## src/rtl/clock_pkg.sv

```systemverilog
// Shared state type and default parameters for the CPU clock controller.
// Optional button debounce is selected by defining CLK_DEBOUNCE_EN.
package clock_pkg;

  typedef enum logic [1:0] {
    S_LOW  = 2'd0,
    S_HIGH = 2'd1,
    S_HALT = 2'd2
  } clk_state_t;

  localparam int unsigned DIV_W_DEF           = 24;
  localparam int unsigned DEBOUNCE_CYCLES_DEF = 250000;
  localparam int unsigned SYNC_STAGES_DEF     = 2;

endpackage

```

## src/rtl/button_debounce.sv

```systemverilog
// Step-button conditioner: synchroniser, debounce when CLK_DEBOUNCE_EN is defined, press edge detect.
// press_o is a one-cycle strobe; a button held through reset is ignored until released.
module button_debounce
  import clock_pkg::*;
#(
  parameter int unsigned SYNC_STAGES     = SYNC_STAGES_DEF,
  parameter int unsigned DEBOUNCE_CYCLES = DEBOUNCE_CYCLES_DEF
) (
  input  logic clk_i,
  input  logic rst_i,
  input  logic btn_i,
  output logic press_o
);

  logic [SYNC_STAGES-1:0] sync_q;
  logic [SYNC_STAGES-1:0] fill_q;
  logic                   sync_lvl;
  logic                   filled;
  logic                   level;
  logic                   prev_q;
  logic                   armed_q;

  assign sync_lvl = sync_q[SYNC_STAGES-1];
  assign filled   = fill_q[SYNC_STAGES-1];

  // fill_q tracks when sync_lvl holds a real sample rather than the reset value
  always_ff @(posedge clk_i) begin
    if (rst_i) begin
      sync_q <= '0;
      fill_q <= '0;
    end else begin
      sync_q[0] <= btn_i;
      fill_q[0] <= 1'b1;
      for (int i = 1; i < SYNC_STAGES; i++) begin
        sync_q[i] <= sync_q[i-1];
        fill_q[i] <= fill_q[i-1];
      end
    end
  end

`ifdef CLK_DEBOUNCE_EN
  localparam int unsigned CNT_W = $clog2(DEBOUNCE_CYCLES + 1);
  localparam logic [CNT_W-1:0] CNT_LAST = CNT_W'(DEBOUNCE_CYCLES - 1);

  logic [CNT_W-1:0] db_cnt_q;
  logic [CNT_W-1:0] db_cnt_d;
  logic             db_lvl_q;
  logic             db_lvl_d;

  always_comb begin
    db_cnt_d = '0;
    db_lvl_d = db_lvl_q;
    if (sync_lvl != db_lvl_q) begin
      if (db_cnt_q == CNT_LAST) begin
        db_lvl_d = sync_lvl;
      end else begin
        db_cnt_d = db_cnt_q + 1'b1;
      end
    end
  end

  always_ff @(posedge clk_i) begin
    if (rst_i) begin
      db_cnt_q <= '0;
      db_lvl_q <= 1'b0;
    end else begin
      db_cnt_q <= db_cnt_d;
      db_lvl_q <= db_lvl_d;
    end
  end

  assign level = db_lvl_q;
`else
  assign level = sync_lvl;
`endif

  // armed_q only sets once a genuine released sample has been seen after reset
  always_ff @(posedge clk_i) begin
    if (rst_i) begin
      prev_q  <= 1'b0;
      armed_q <= 1'b0;
    end else begin
      prev_q <= level;
      if (filled && !sync_lvl) begin
        armed_q <= 1'b1;
      end
    end
  end

  assign press_o = level & ~prev_q & armed_q;

endmodule

```

## src/rtl/clock_ctrl.sv

```systemverilog
// CPU clock generator: continuous divided clock or manual single step, with halt.
// Button debounce is included when CLK_DEBOUNCE_EN is defined.
module clock_ctrl
  import clock_pkg::*;
#(
  parameter int unsigned DIV_W           = DIV_W_DEF,
  parameter int unsigned DEBOUNCE_CYCLES = DEBOUNCE_CYCLES_DEF,
  parameter int unsigned SYNC_STAGES     = SYNC_STAGES_DEF
) (
  input  logic             sys_clk,
  input  logic             rst,
  input  logic             mode,
  input  logic             step_btn,
  input  logic             halt,
  input  logic [DIV_W-1:0] div,
  output logic             cpu_clk,
  output logic             cpu_rise,
  output logic             cpu_fall,
  output logic             halted
);

  clk_state_t       state_q;
  clk_state_t       state_d;
  logic [DIV_W-1:0] cnt_q;
  logic [DIV_W-1:0] cnt_d;
  logic [DIV_W-1:0] div_q;
  logic [DIV_W-1:0] div_d;
  logic             clk_q;
  logic             rise_q;
  logic             fall_q;
  logic             halted_q;
  logic             press;
  logic             phase_end;

  button_debounce #(
    .SYNC_STAGES     (SYNC_STAGES),
    .DEBOUNCE_CYCLES (DEBOUNCE_CYCLES)
  ) u_btn (
    .clk_i   (sys_clk),
    .rst_i   (rst),
    .btn_i   (step_btn),
    .press_o (press)
  );

  assign phase_end = (cnt_q == div_q);

  always_comb begin
    state_d = state_q;
    cnt_d   = cnt_q + 1'b1;
    div_d   = div_q;
    case (state_q)
      S_LOW: begin
        if (halt) begin
          state_d = S_HALT;
          cnt_d   = '0;
        end else if (phase_end) begin
          if (!mode || press) begin
            state_d = S_HIGH;
            cnt_d   = '0;
            div_d   = div;
          end else begin
            cnt_d = cnt_q;  // manual idle: low phase done, wait for a press
          end
        end
      end
      S_HIGH: begin
        if (phase_end) begin
          cnt_d = '0;
          if (halt) begin
            state_d = S_HALT;
          end else begin
            state_d = S_LOW;
            div_d   = div;
          end
        end
      end
      S_HALT: begin
        cnt_d = '0;
        if (!halt) begin
          state_d = S_LOW;
          div_d   = div;
        end
      end
      default: begin
        state_d = S_LOW;
        cnt_d   = '0;
      end
    endcase
  end

  always_ff @(posedge sys_clk) begin
    if (rst) begin
      state_q  <= S_LOW;
      cnt_q    <= '0;
      div_q    <= div;
      clk_q    <= 1'b0;
      rise_q   <= 1'b0;
      fall_q   <= 1'b0;
      halted_q <= 1'b0;
    end else begin
      state_q  <= state_d;
      cnt_q    <= cnt_d;
      div_q    <= div_d;
      clk_q    <= (state_d == S_HIGH);
      rise_q   <= (state_d == S_HIGH) && (state_q != S_HIGH);
      fall_q   <= (state_q == S_HIGH) && (state_d != S_HIGH);
      halted_q <= (state_d == S_HALT);
    end
  end

  assign cpu_clk  = clk_q;
  assign cpu_rise = rise_q;
  assign cpu_fall = fall_q;
  assign halted   = halted_q;

endmodule

```

## config.mk

```make
export PLATFORM = ihp-sg13g2
export DESIGN_NAME = clock_ctrl
export DESIGN_NICKNAME = d
export VERILOG_FILES = /design/src/rtl/clock_pkg.sv /design/src/rtl/button_debounce.sv /design/src/rtl/clock_ctrl.sv
export SDC_FILE = /design/constraint.sdc
export NUM_CORES = 1
export LEC_CHECK = 0
export BUFFER_PORTS_ARGS = -buffer_cell sg13g2_buf_2
export CAP_MARGIN = 20
export CORE_UTILIZATION = 49
export CTS_CLUSTER_DIAMETER = 60
export CTS_CLUSTER_SIZE = 7
export DETAILED_ROUTE_END_ITERATION = 6
export GPL_TIMING_DRIVEN = 0
export HOLD_SLACK_MARGIN = 0.06
export PLACE_DENSITY = 0.73
export SYNTH_ARGS = -nofsm -noshare
export SYNTH_HDL_FRONTEND = slang
export SYNTH_HIERARCHICAL = 1
export SYNTH_SLANG_ARGS = --single-unit
```

## constraint.sdc

```tcl
create_clock -name sys_clk -period 1.31 [get_ports sys_clk]
set_input_delay 0.262 -clock sys_clk [delete_from_list [all_inputs] [get_ports sys_clk]]
set_output_delay 0.262 -clock sys_clk [all_outputs]
set_load 0.05 [all_outputs]
```

**Word-level counts from Yosys, hierarchy flattened**

Cells that the tools add are included.

- Register bits after elaboration: 60
- Logic and storage cells: 57

- Add/sub/neg operators: 1
- Equal/unequal tests: 12
- Muxes and demuxes: 20
- Bitwise logic cells: 3
- Reductions and logical operators: 9

Operators by type and width:

| operator | count |
|---|---|
| 24-bit two-way mux | 10 |
| 24-bit one-hot mux with 3 select lines | 1 |
| 24-bit one-hot mux with 2 select lines | 1 |
| 24-bit by 1-bit adder with 24-bit output, second input constant | 1 |
| 24-bit == test | 1 |
| 2-bit two-way mux | 6 |
| 3-bit != test, second input constant | 4 |
| 2-bit one-hot mux with 3 select lines | 1 |
| 5-bit AND reduction | 1 |
| 2-bit by 1-bit == test with 1-bit output, second input constant | 2 |
| 2-bit == test, second input constant | 2 |
| 2-bit by 1-bit != test with 1-bit output, second input constant | 2 |
| 4-bit != test, second input constant | 1 |
| 4-bit nonzero test | 1 |
| 1-bit logical AND | 3 |
| 1-bit AND | 2 |
| 1-bit logical NOT | 2 |
| 2-bit logical NOT | 1 |
| 1-bit logical OR | 1 |
| 1-bit two-way mux | 1 |
| 1-bit NOT | 1 |

**Logic depth before layout (Yosys ltp)**

Gate-level depths: netlist (run 1).

- Depth after elaboration: 10
- Gate-level depth with buffers: 10
- Depth with buffers taken out: 8

**Modules after synthesis**

The synthesis (run 1) kept the hierarchy.

By module, submodules not included:

| module | instances | cells an instance | area each (um2) | seq. area each (um2) |
|---|---|---|---|---|
| clock_ctrl | 1 | 260 | 5089.4 | 2547.4 |
| button_debounce | 1 | 17 | 386.5 | 293.9 |

**Least setup slack after synthesis (run 1)**

No wires, ideal clock.

- Path kind: register -> register
- From: register cnt_q[0]
- To: register div_q[13]
- Library setup time: 122 ps
- Arrival time: 1252 ps
- Data required time: 1188 ps
- Setup slack: -63 ps
- Stages on the path, launching flop included: 9
- Clock period less this slack: 1373 ps
- Cells stage by stage: dfrbpq_1 -> xor2_1 -> nor4_2 -> and4_2 -> a22oi_1 -> o21ai_1 -> buf_8 -> buf_16 -> mux2_1

- Longest elaborated chain between the ends: 3

Ends and longest elaborated chain:

| element | RTL line | text |
|---|---|---|
| start: declaration | clock_ctrl.sv:24 | `logic [DIV_W-1:0] cnt_q;` |
| start signal: assignment | clock_ctrl.sv:102 | `cnt_q <= cnt_d;` |
| 24-bit == test * | clock_ctrl.sv:45 | `assign phase_end = (cnt_q == div_q);` |
| 3-bit != test (no line) | n/a |  |
| 5-bit AND reduction (no line) * | n/a |  |
| end signal: assignment | clock_ctrl.sv:95 | `div_q <= div;` |
| end signal: assignment | clock_ctrl.sv:103 | `div_q <= div_d;` |
| end: declaration | clock_ctrl.sv:26 | `logic [DIV_W-1:0] div_q;` |

Mark *: on every way between the ends. The rest lies on a longest branch, timed or not.
A chain may end at the register's enable or synchronous reset.

**Worst setup path in the final report (run 1)**

- From: register cnt_q[12]
- To: register div_q[9]

Same word-level chain as after synthesis.

==> results of run 1 <==
## synthesized netlist by cell type (all sizes together) (4+ instances only)
master and n:
o21ai 23, xor2 16, and2 4, mux2 25, nor2 8, nor3 5
and4 7, nand4 11, dfrbpq 58, or3 19, nor2b 7, inv 7
nand2b 5, nand3 10, xnor2 11, nor4 6, buf 10, nand2 15
a21oi 22
## metrics by stage
step | total power, W | util | cell area (um2) | setup slack (ps)
global route | 0.00454 | 0.710 | 7620 | -379
CTS | 0.00439 | 0.688 | 7380 | -260
floorplan | 0.00270 | - | 5900 | -27.1
finish | 0.00439 | 0.710 | 7620 | -277
detailed placement | 0.00278 | 0.583 | 6250 | -671
global placement | 0.00277 | 0.577 | 6190 | -258
## final timing paths
check / depth (start not counted) / startpoint / to / slack [ps]
hold / removal: 2 / div[10] / div_q[10] / 120
setup / recovery: 9 / cnt_q[12] / div_q[9] / -280
hold reg to reg: 1 / u_btn/fill_q[0] / u_btn/fill_q[1] / 260
setup reg to reg: 9 / cnt_q[12] / div_q[9] / -280
## kinds of logic (layout without fill, tap and decap cells)
kind of cell    Yosys count  after routing  synth area share
mux                      25             25            0.0828
simple gates            101            101             0.197
xor+xnor                 27             27            0.0716
flops                    58             58             0.519
compound gates           47             47            0.0802
buf+inv                  17            131            0.0467
other cells               2             58           0.00265
## power by group through the flow
stage	Combinational (W)	Clock (W)	Sequential (W)
final	0.000297	0.00156	0.00253
after global routing	0.000320	0.00169	0.00253
after CTS	0.000277	0.00159	0.00253
after detailed placement	0.000235	0	0.00254
after global placement	0.000228	0	0.00254
after floorplan	0.000170	0	0.00253
## state kept, by name (all words and copies together), names as in the netlist
signal         cells
u_btn/prev_q       1
cpu_rise           1
u_btn/fill_q       2
u_btn/sync_q       2
cnt_q             24
div_q             24
state_q            1
cpu_fall           1
u_btn/armed_q      1
cpu_clk            1
## layer usage
metal | track usage | up-vias | share of wire
Metal1 | - | 1315 | -
Metal2 | 0.198 | 1098 | 0.52
Metal3 | 0.119 | 98 | 0.42
Metal4 | 0 | 0 | 0.053
Metal5 | 0 | - | 0
## timing repair
item,in CTS,in global routing
hold buffers,0,2
setup buffers,34,10
setup endpoints to repair,48,52
resized for setup,69,16
hold endpoints to repair,0,3
pin swaps,24,13
## area by class of cell
cell class	count	area [um2]
flip-flops and latches	58	2880
inverters	7	39.9
plain buffers	9	254
clock buffers	26	457
repair buffers	83	1050
tie cells	58	421
multi-input cells	200	2480
fillers	469	3110
clock inverters	6	32.7
## critical path: stages, from the launching register on
cell and delay (ps):
dfrbpq_2 200, xor2_1 120, nor4_2 210, and4_2 240, a22oi_1 70, o21ai_1 170, buf_8 140, buf_1 100
buf_8 80, mux2_1 140
==> summary.txt, run 1 <==
Final Non-Filler Cells = 447
Switching share of total power = 0.164
Largest net degree at the start of global routing = 17
I/O Buffers = 32
Most common cell after layout, fill and taps aside = tiehi
1st-pass router iterations = 4
Crit path launch type = flop
Worst vdd ir = 5.08 mV
Yosys reg bits = 58
Die height = 141 um
Slew Limit Fails = 0
Max Root-Sink Buffers = 2
Sequential power share = 0.576
I/O pins = 33
Nets = 463
Max-fanout violation count = 1
Area delta synth->final = 39.2%
Clock power frac = 0.357
DR WL/cell = 24.2 um
Status = finished, violations left
Skew final = 4.44 ps
Comb power frac = 0.068
Drt drc = 0
Vias per inst = 5.62
Setup TNS = -10910 ps
Cell taking the most area after synthesis = dfrbpq_1
Post-Route WL = 10800 um
Syn Area/Cell = 19.8 um2
Sequential area share after synthesis = 0.519
Area fraction of the dominant cell type after synthesis = 0.519
Die area = 19800 um2
Initial antenna violation count = 0
First-pass GRT wire length = 16600 um
WS Path Type = reg2reg
Final hold vios = 0
Routed wl Metal3 = 4570 um
Detailed Route Iter0 Violations = 246
Tot GR Track Use = 0.0769
Netlist cell types = 34
Dpl cells = 374
WP data required = 1530 ps
Synth area leaders = dfrbpq_1, mux2_1, or3_1
Worst Tran Pin Value = 225 ps
Cell Int Power = 0.00367 W
Initial core utilization = 0.510
Crit-path max FO = 6
Fmax = 0.630 GHz
Relative slew slack = 0.910
Crit. End Element = flop
Crit path time final = 1590 ps
RSZ-0062 raised after global routing = yes
DIE WIDTH = 141 um
CTS Buf Count = 17
Net switching power = 0.000720 W
Arrival @ worst endpoint = 1800 ps
Synth Flop Type = dfrbpq_1
Core area = 10700 um2
Detailed-routing wirelength on Metal2 = 5670 um
Cells after Synth = 277
TritonCTS clock tree = built
Htree depth = 4
Pwr dens = 576 nW/um2
Final setup fails = 52
Synth warn = 4
Failing checks = fanout limit, setup timing
Clock transition at the registers of the reported paths = 30 ps
Routability cong. = 0.472
Worst Hold Slack = 116 ps
Metal4 WL = 574 um
Final WS setup = -277 ps
Vias = 2511
Class of the worst hold path = in2reg
Tap Cells = 0
Synthesized cell area = 5480 um2
Vias in the first global route = 2570
Share of cells above drive strength 1 = 0.298
# diodes = 0
Latest clock arrival within the worst-skew pair = 330 ps
Crit share post-route = 1.21
Most frequent cells in the layout = tiehi, buf_2, buf_1
Row count = 27
Max cap viols = 0
CTS sink cnt = 58
P_leak = 261 nW
Total global routing overflow = 0
Antenna Violating Nets Remaining = 0
Post-DP HPWL = 7030 um
CTS root buf = buf_4
Power figures use the tool's default switching activity.
==> inputs of run 2 (changes only) <==
--- a/config.mk
+++ b/config.mk
@@ -7,13 +7,13 @@
 export LEC_CHECK = 0
 export BUFFER_PORTS_ARGS = -buffer_cell sg13g2_buf_2
 export CAP_MARGIN = 20
-export CORE_UTILIZATION = 49
+export CORE_UTILIZATION = 25
 export CTS_CLUSTER_DIAMETER = 60
 export CTS_CLUSTER_SIZE = 7
 export DETAILED_ROUTE_END_ITERATION = 6
 export GPL_TIMING_DRIVEN = 0
 export HOLD_SLACK_MARGIN = 0.06
-export PLACE_DENSITY = 0.73
+export PLACE_DENSITY = 0.43
 export SYNTH_ARGS = -nofsm -noshare
 export SYNTH_HDL_FRONTEND = slang
 export SYNTH_HIERARCHICAL = 1
==> run 2 against run 1 <==
  * The flow still finishes with violations (fanout limit, setup timing)
  * Sequential power hardly changed
  * Count of clock-buffer cells in the layout did not move
  * Global-route usage down 3.1 points
  * Combinational power shrank 5%
  * Sequential cell count unchanged
  * Clock power grew 69%
  * Critical path depth unchanged
  * Sequential share of layout area down 0.76 points
  * Highest routed layer unchanged
==> summary.txt, run 2 (synthesis gave the netlist of run 1 again) <==
Status = finished, violations left
Routability cong. = 0.461 (-2.5%)
Crit path time final = 1520 ps (-67.2 ps)
Most frequent cells in the layout = tiehi, buf_1, buf_2
Total global routing overflow = 0 (unchanged)
Crit path launch type = flop
Max cap viols = 0 (unchanged)
Final setup fails = 48 (-7.7%)
First-pass GRT wire length = 16800 um (+1.2%)
Skew final = 7.70 ps (+3.26 ps)
Antenna Violating Nets Remaining = 0 (unchanged)
Area delta synth->final = 42.2%
# diodes = 0 (unchanged)
Vias per inst = 5.36 (-4.6%)
Initial core utilization = 0.259 (-0.252)
WP data required = 1490 ps (-40 ps)
Pwr dens = 699 nW/um2 (+21%)
Die area = 33500 um2 (+69%)
Tap Cells = 0 (unchanged)
Worst Tran Pin Value = 299 ps (+74.0 ps)
Crit share post-route = 1.16 (-0.0513)
Failing checks = fanout limit, setup timing
Dpl cell area = 6250 um2 (unchanged)
P_leak = 892 nW (+240%)
I/O pins = 33 (unchanged)
Vias = 2390 (-4.8%)
Worst-path cell chain = xor2_1 -> nor4_2 -> and4_2 -> a22oi_1 -> o21ai_1 -> buf_8 -> buf_1 -> buf_8 -> mux2_1
DR WL/cell = 24.4 um (+0.71%)
Slowest cell on the critical path = and4_2
Htree depth = 4 (unchanged)
Row count = 38 (+41%)
Crit-path max FO = 7 (+1)
Worst path most repeated cell = buf_8
Final WS setup = -210 ps (+67.2 ps)
CTS root buf = buf_8
Max-fanout violation count = 1 (unchanged)
Final Non-Filler Cells = 446 (-0.22%)
Core area = 21200 um2 (+97%)
Largest net degree at the start of global routing = 17 (unchanged)
Latest clock arrival within the worst-skew pair = 290 ps (-40 ps)
Max Root-Sink Buffers = 2 (unchanged)
Nets = 462 (-0.22%)
CTS sink cnt = 58 (unchanged)
Crit. End Element = flop
Slew Limit Fails = 0 (unchanged)
Max incr delay on CP = 230 ps (about the same)
Detailed Route Iter0 Violations = 79 (-68%)
Fmax = 0.658 GHz (+4.4%)
Share of cells above drive strength 1 = 0.251 (-0.0464)
Arrival @ worst endpoint = 1700 ps (-100 ps)
Class of the worst hold path = in2reg
Regs by FF count = cnt_q: 24 flops, div_q: 24 flops
Final hold vios = 0 (unchanged)
Dpl cells = 374 (unchanged)
Post-route cell area = 7790 um2 (+2.2%)
Worst vdd ir = 5.69 mV (+12%)
Post-Route WL = 10900 um (+0.48%)
DIE WIDTH = 183 um (+30%)
WS Path Type = reg2reg
Drt drc = 0 (unchanged)
Place WS = -772 ps (-101 ps)
Post-DP HPWL = 7800 um (+11%)
Hold_buf cts = 0 (unchanged)
Most common cell after layout, fill and taps aside = tiehi
Filler Cells Inserted = 1333 (+180%)
Die height = 183 um (+30%)
Tot GR Track Use = 0.0462 (-0.0307)
CTS Buf Count = 17 (unchanged)
RSZ-0062 raised after global routing = yes
Relative slew slack = 0.881 (-0.0295)
I/O Buffers = 32 (unchanged)
Clock transition at the registers of the reported paths = 30 ps (about the same)
Vias in the first global route = 2598 (+1.1%)
1st-pass router iterations = 4 (unchanged)
TritonCTS clock tree = built
Initial antenna violation count = 0 (unchanged)
[run 2: cell count changes in the layout (fill, tap and decap cells not counted), sizes merged]
cell | before | now
buf | 116 | 117
dlygate4sd3 | 2 | 0
[run 2: per-layer routing]
metal / vias up / wire length (um) / global-route usage
Metal1: 1312 / - / -
Metal2: 1050 / 5900 / 0.112
Metal3: 28 / 4860 / 0.0764
Metal5: - / 0 / 0
Metal4: 0 / 101 / 0
[run 2: where the power goes]
part,switching [W],internal [W]
combinational,0.000116,0.000166
clock,0.000717,0.00191
sequential,0.0000401,0.00249
[run 2: layout make-up]
| class | instances | area, um2 | area share |
|---|---|---|---|
| tie cells | 58 | 421 | 0.0541 |
| plain buffers | 10 | 263 | 0.0338 |
| multi-input cells | 200 | 2400 | 0.308 |
| repair buffers | 81 | 936 | 0.120 |
| flip-flops and latches | 58 | 2880 | 0.370 |
| inverters | 7 | 39.9 | 0.00513 |
| clock inverters | 6 | 32.7 | 0.00419 |
| clock buffers | 26 | 815 | 0.105 |
[run 2: worst max-delay path: cells and delay by family (launching register included)]
family	cells	cell delay (ps)
AND/OR/NAND/NOR	2	410
AO/OA/AOI/OAI	2	210
buffers and inverters	3	300
flip-flops	1	220
multiplexers	1	150
XOR/XNOR	1	130
[run 2: what timing repair did]
action                     CTS  global route
pin swaps                   16            14
setup endpoints to repair   49            52
hold endpoints to repair     0             0
resized for setup           40            15
setup buffers               28            13
[run 2: per-stage QoR]
stage	power, W	setup TNS, ps	util	hold slack [ps]
floorplan	0.00270	-542	-	243
global placement	0.00278	-13330	0.292	249
detailed placement	0.00278	-26530	0.295	249
CTS	0.00550	-9540	0.360	104
global route	0.00562	-13490	0.368	104
finish	0.00544	-8440	0.368	114
[run 2: final timing paths]
| check | from | endpoint | slack (ps) | cells past startpoint |
|---|---|---|---|---|
| worst max register to register | cnt_q[0] | div_q[8] | -210 | 9 |
| worst min register to register | u_btn/fill_q[0] | u_btn/fill_q[1] | 260 | 1 |
| worst min-delay path | rst | u_btn/armed_q | 110 | 2 |
| worst max-delay path | cnt_q[0] | div_q[8] | -210 | 9 |
==> inputs of run 3 (changes only) <==
--- a/config.mk
+++ b/config.mk
@@ -13,7 +13,8 @@
 export DETAILED_ROUTE_END_ITERATION = 6
 export GPL_TIMING_DRIVEN = 0
 export HOLD_SLACK_MARGIN = 0.06
-export PLACE_DENSITY = 0.43
+export PLACE_DENSITY = 0.42
+export SETUP_SLACK_MARGIN = 0.3
 export SYNTH_ARGS = -nofsm -noshare
 export SYNTH_HDL_FRONTEND = slang
 export SYNTH_HIERARCHICAL = 1
==> constraint.sdc (replaced) <==
create_clock -name sys_clk -period 1.9 [get_ports sys_clk]
set_input_delay 0.38 -clock sys_clk [delete_from_list [all_inputs] [get_ports sys_clk]]
set_output_delay 0.38 -clock sys_clk [all_outputs]
set_load 0.05 [all_outputs]
==> run 3 against run 2 <==
  * The run ends with fanout limit unresolved
  * Non-clock buffer count shrank 21
  * Via count shrank 3.8%
  * Sequential cell count is the same
  * Worst setup slack gained 490 ps
  * Global-route usage shrank 0.20 points
  * Clock skew shrank 2.4 ps
  * Fmax shrank 5.9%
  * Final area shrank 5.2%
  * Cell count shrank 6.7%
  * Register-to-register slack gained 490 ps
  * Critical endpoint is now cnt_q[10]
==> summary.txt, run 3 (synthesis gave the netlist of run 1 again) <==
Vias per inst = 5.52 (+3.1%)
Relative slew slack = 0.881 (about the same)
Worst R2R Path Depth = 11 (+2)
Most common cell after layout, fill and taps aside = tiehi
CTS root buf = buf_8
Failing checks = fanout limit
Filler Cells Inserted = 1358 (+1.9%)
Crit. End Element = flop
Max Root-Sink Buffers = 2 (unchanged)
Worst Hold Slack = 231 ps (+117 ps)
P_leak = 913 nW (+2.2%)
WS Path Type = reg2reg
Routability cong. = 0.465 (+0.85%)
Capture point of the worst reg-to-reg path = cnt_q[10]
RSZ-0062 raised after global routing = yes
Clock transition at the registers of the reported paths = 30 ps (about the same)
Share of cells above drive strength 1 = 0.238 (-0.0131)
Metal4 WL = 42 um (-58%)
TritonCTS clock tree = built
Crit-path max FO = 8 (+1)
Drt drc = 0 (unchanged)
Post-Route WL = 10300 um (-5.3%)
Htree depth = 4 (unchanged)
Detailed-routing wirelength on Metal2 = 4990 um (-16%)
Tot GR Track Use = 0.0442 (-0.00199)
Initial antenna violation count = 0 (unchanged)
Crit path time final = 1620 ps (+95.7 ps)
Latest clock arrival within the worst-skew pair = 290 ps (about the same)
Status = finished, violations left
DIE WIDTH = 183 um (unchanged)
Row count = 38 (unchanged)
Worst vdd ir = 10.1 mV (+77%)
Crit share post-route = 0.850 (-0.310)
Arrival @ worst endpoint = 1780 ps (+80 ps)
Hold_buf cts = 0 (unchanged)
WP data required = 2070 ps (+580 ps)
Die area = 33500 um2 (unchanged)
Post-route cell area = 7380 um2 (-5.2%)
Final hold vios = 0 (unchanged)
Largest net degree at the start of global routing = 17 (unchanged)
Core area = 21200 um2 (unchanged)
Most frequent cells in the layout = tiehi, dfrbpq_1, buf_2
Tap Cells = 0 (unchanged)
DR WL/cell = 24.7 um (+1.5%)
Post-DP HPWL = 7730 um (-0.90%)
Slew Limit Fails = 0 (unchanged)
Worst Tran Pin Value = 298 ps (-1.58 ps)
Worst R2R Setup Slack = 280 ps (+490 ps)
Skew final = 5.32 ps (-2.38 ps)
CTS Buf Count = 17 (unchanged)
Class of the worst hold path = in2reg
Fmax = 0.619 GHz (-5.9%)
Top routing layer in use = Metal4
Nets = 441 (-4.5%)
First-pass GRT wire length = 15900 um (-5.6%)
Regs by FF count = cnt_q: 24 flops, div_q: 24 flops
Area delta synth->final = 34.9%
Pwr dens = 498 nW/um2 (-29%)
Total global routing overflow = 0 (unchanged)
Setup TNS = 0 ps (+8440 ps)
Final setup fails = 0 (-100%)
Vias in the first global route = 2477 (-4.7%)
Detailed Route Iter0 Violations = 89 (+13%)
I/O pins = 33 (unchanged)
# diodes = 0 (unchanged)
Initial core utilization = 0.259 (unchanged)
I/O Buffers = 32 (unchanged)
Max cap viols = 0 (unchanged)
Vias = 2298 (-3.8%)
CTS sink cnt = 58 (unchanged)
Dpl cells = 374 (unchanged)
Worst Setup EP = cnt_q[10]
Die height = 183 um (unchanged)
Overall Power = 0.00368 W (-32%)
Final Non-Filler Cells = 416 (-6.7%)
Crit Reg-Reg Startpoint = cnt_q[10]
Crit path from = cnt_q[10]
Dpl cell area = 6240 um2 (-0.26%)
Antenna Violating Nets Remaining = 0 (unchanged)
Max-fanout violation count = 1 (unchanged)
Routed wl Metal3 = 5260 um (+8.2%)
1st-pass router iterations = 4 (unchanged)
Crit path launch type = flop
run 3: layout make-up:
class | instances | area [um2] | area share
multi-input cells | 200 | 2390 | 0.323
repair buffers | 60 | 664 | 0.0899
inverters | 7 | 39.9 | 0.00541
tie cells | 58 | 421 | 0.0570
flip-flops and latches | 58 | 2870 | 0.389
clock inverters | 6 | 32.7 | 0.00442
plain buffers | 10 | 220 | 0.0297
clock buffers | 17 | 749 | 0.101
run 3: per-stage QoR:
step / utilization / setup slack (ps)
after floorplan: - / 527
after global placement: 0.292 / 238
after detailed placement: 0.295 / -194
after CTS: 0.342 / 269
after global routing: 0.349 / 182
final: 0.349 / 285
run 3: worst min path at each step:
stage	slack (ps)	end	cells past startpoint	startpoint
floorplan	240	u_btn/fill_q[1]	1	u_btn/fill_q[0]
global placement	250	u_btn/sync_q[1]	1	u_btn/sync_q[0]
detailed placement	250	u_btn/sync_q[1]	1	u_btn/sync_q[0]
CTS	210	u_btn/armed_q	2	rst
global route	210	u_btn/sync_q[0]	2	step_btn
finish	230	u_btn/armed_q	2	rst
run 3: routing by layer:
layer | global-route usage | up-vias
Metal1 | - | 1259
Metal2 | 0.0979 | 1023
Metal3 | 0.0802 | 16
Metal4 | 0 | 0
Metal5 | 0 | -
run 3: timing repair:
item	in CTS	in global routing
gates resized for setup	33	12
pin swaps	11	13
setup buffers	11	8
setup endpoints to repair	43	45
endpoints found under the hold margin	0	0
run 3: report_power, final:
group | internal, W | switching, W | total (W)
Clock | 0.00127 | 0.000485 | 0.00175
Sequential | 0.00171 | 0.0000299 | 0.00174
Combinational | 0.000106 | 0.0000778 | 0.000184
run 3: worst max-delay path, cell delays in order (launching register included):
cell,delay [ps]
dfrbpq_2,190
xor2_1,110
nor4_2,220
and4_2,240
buf_1,100
buf_8,80
a21oi_1,50
nand3b_1,140
buf_2,120
buf_2,100
buf_8,90
a21oi_1,60
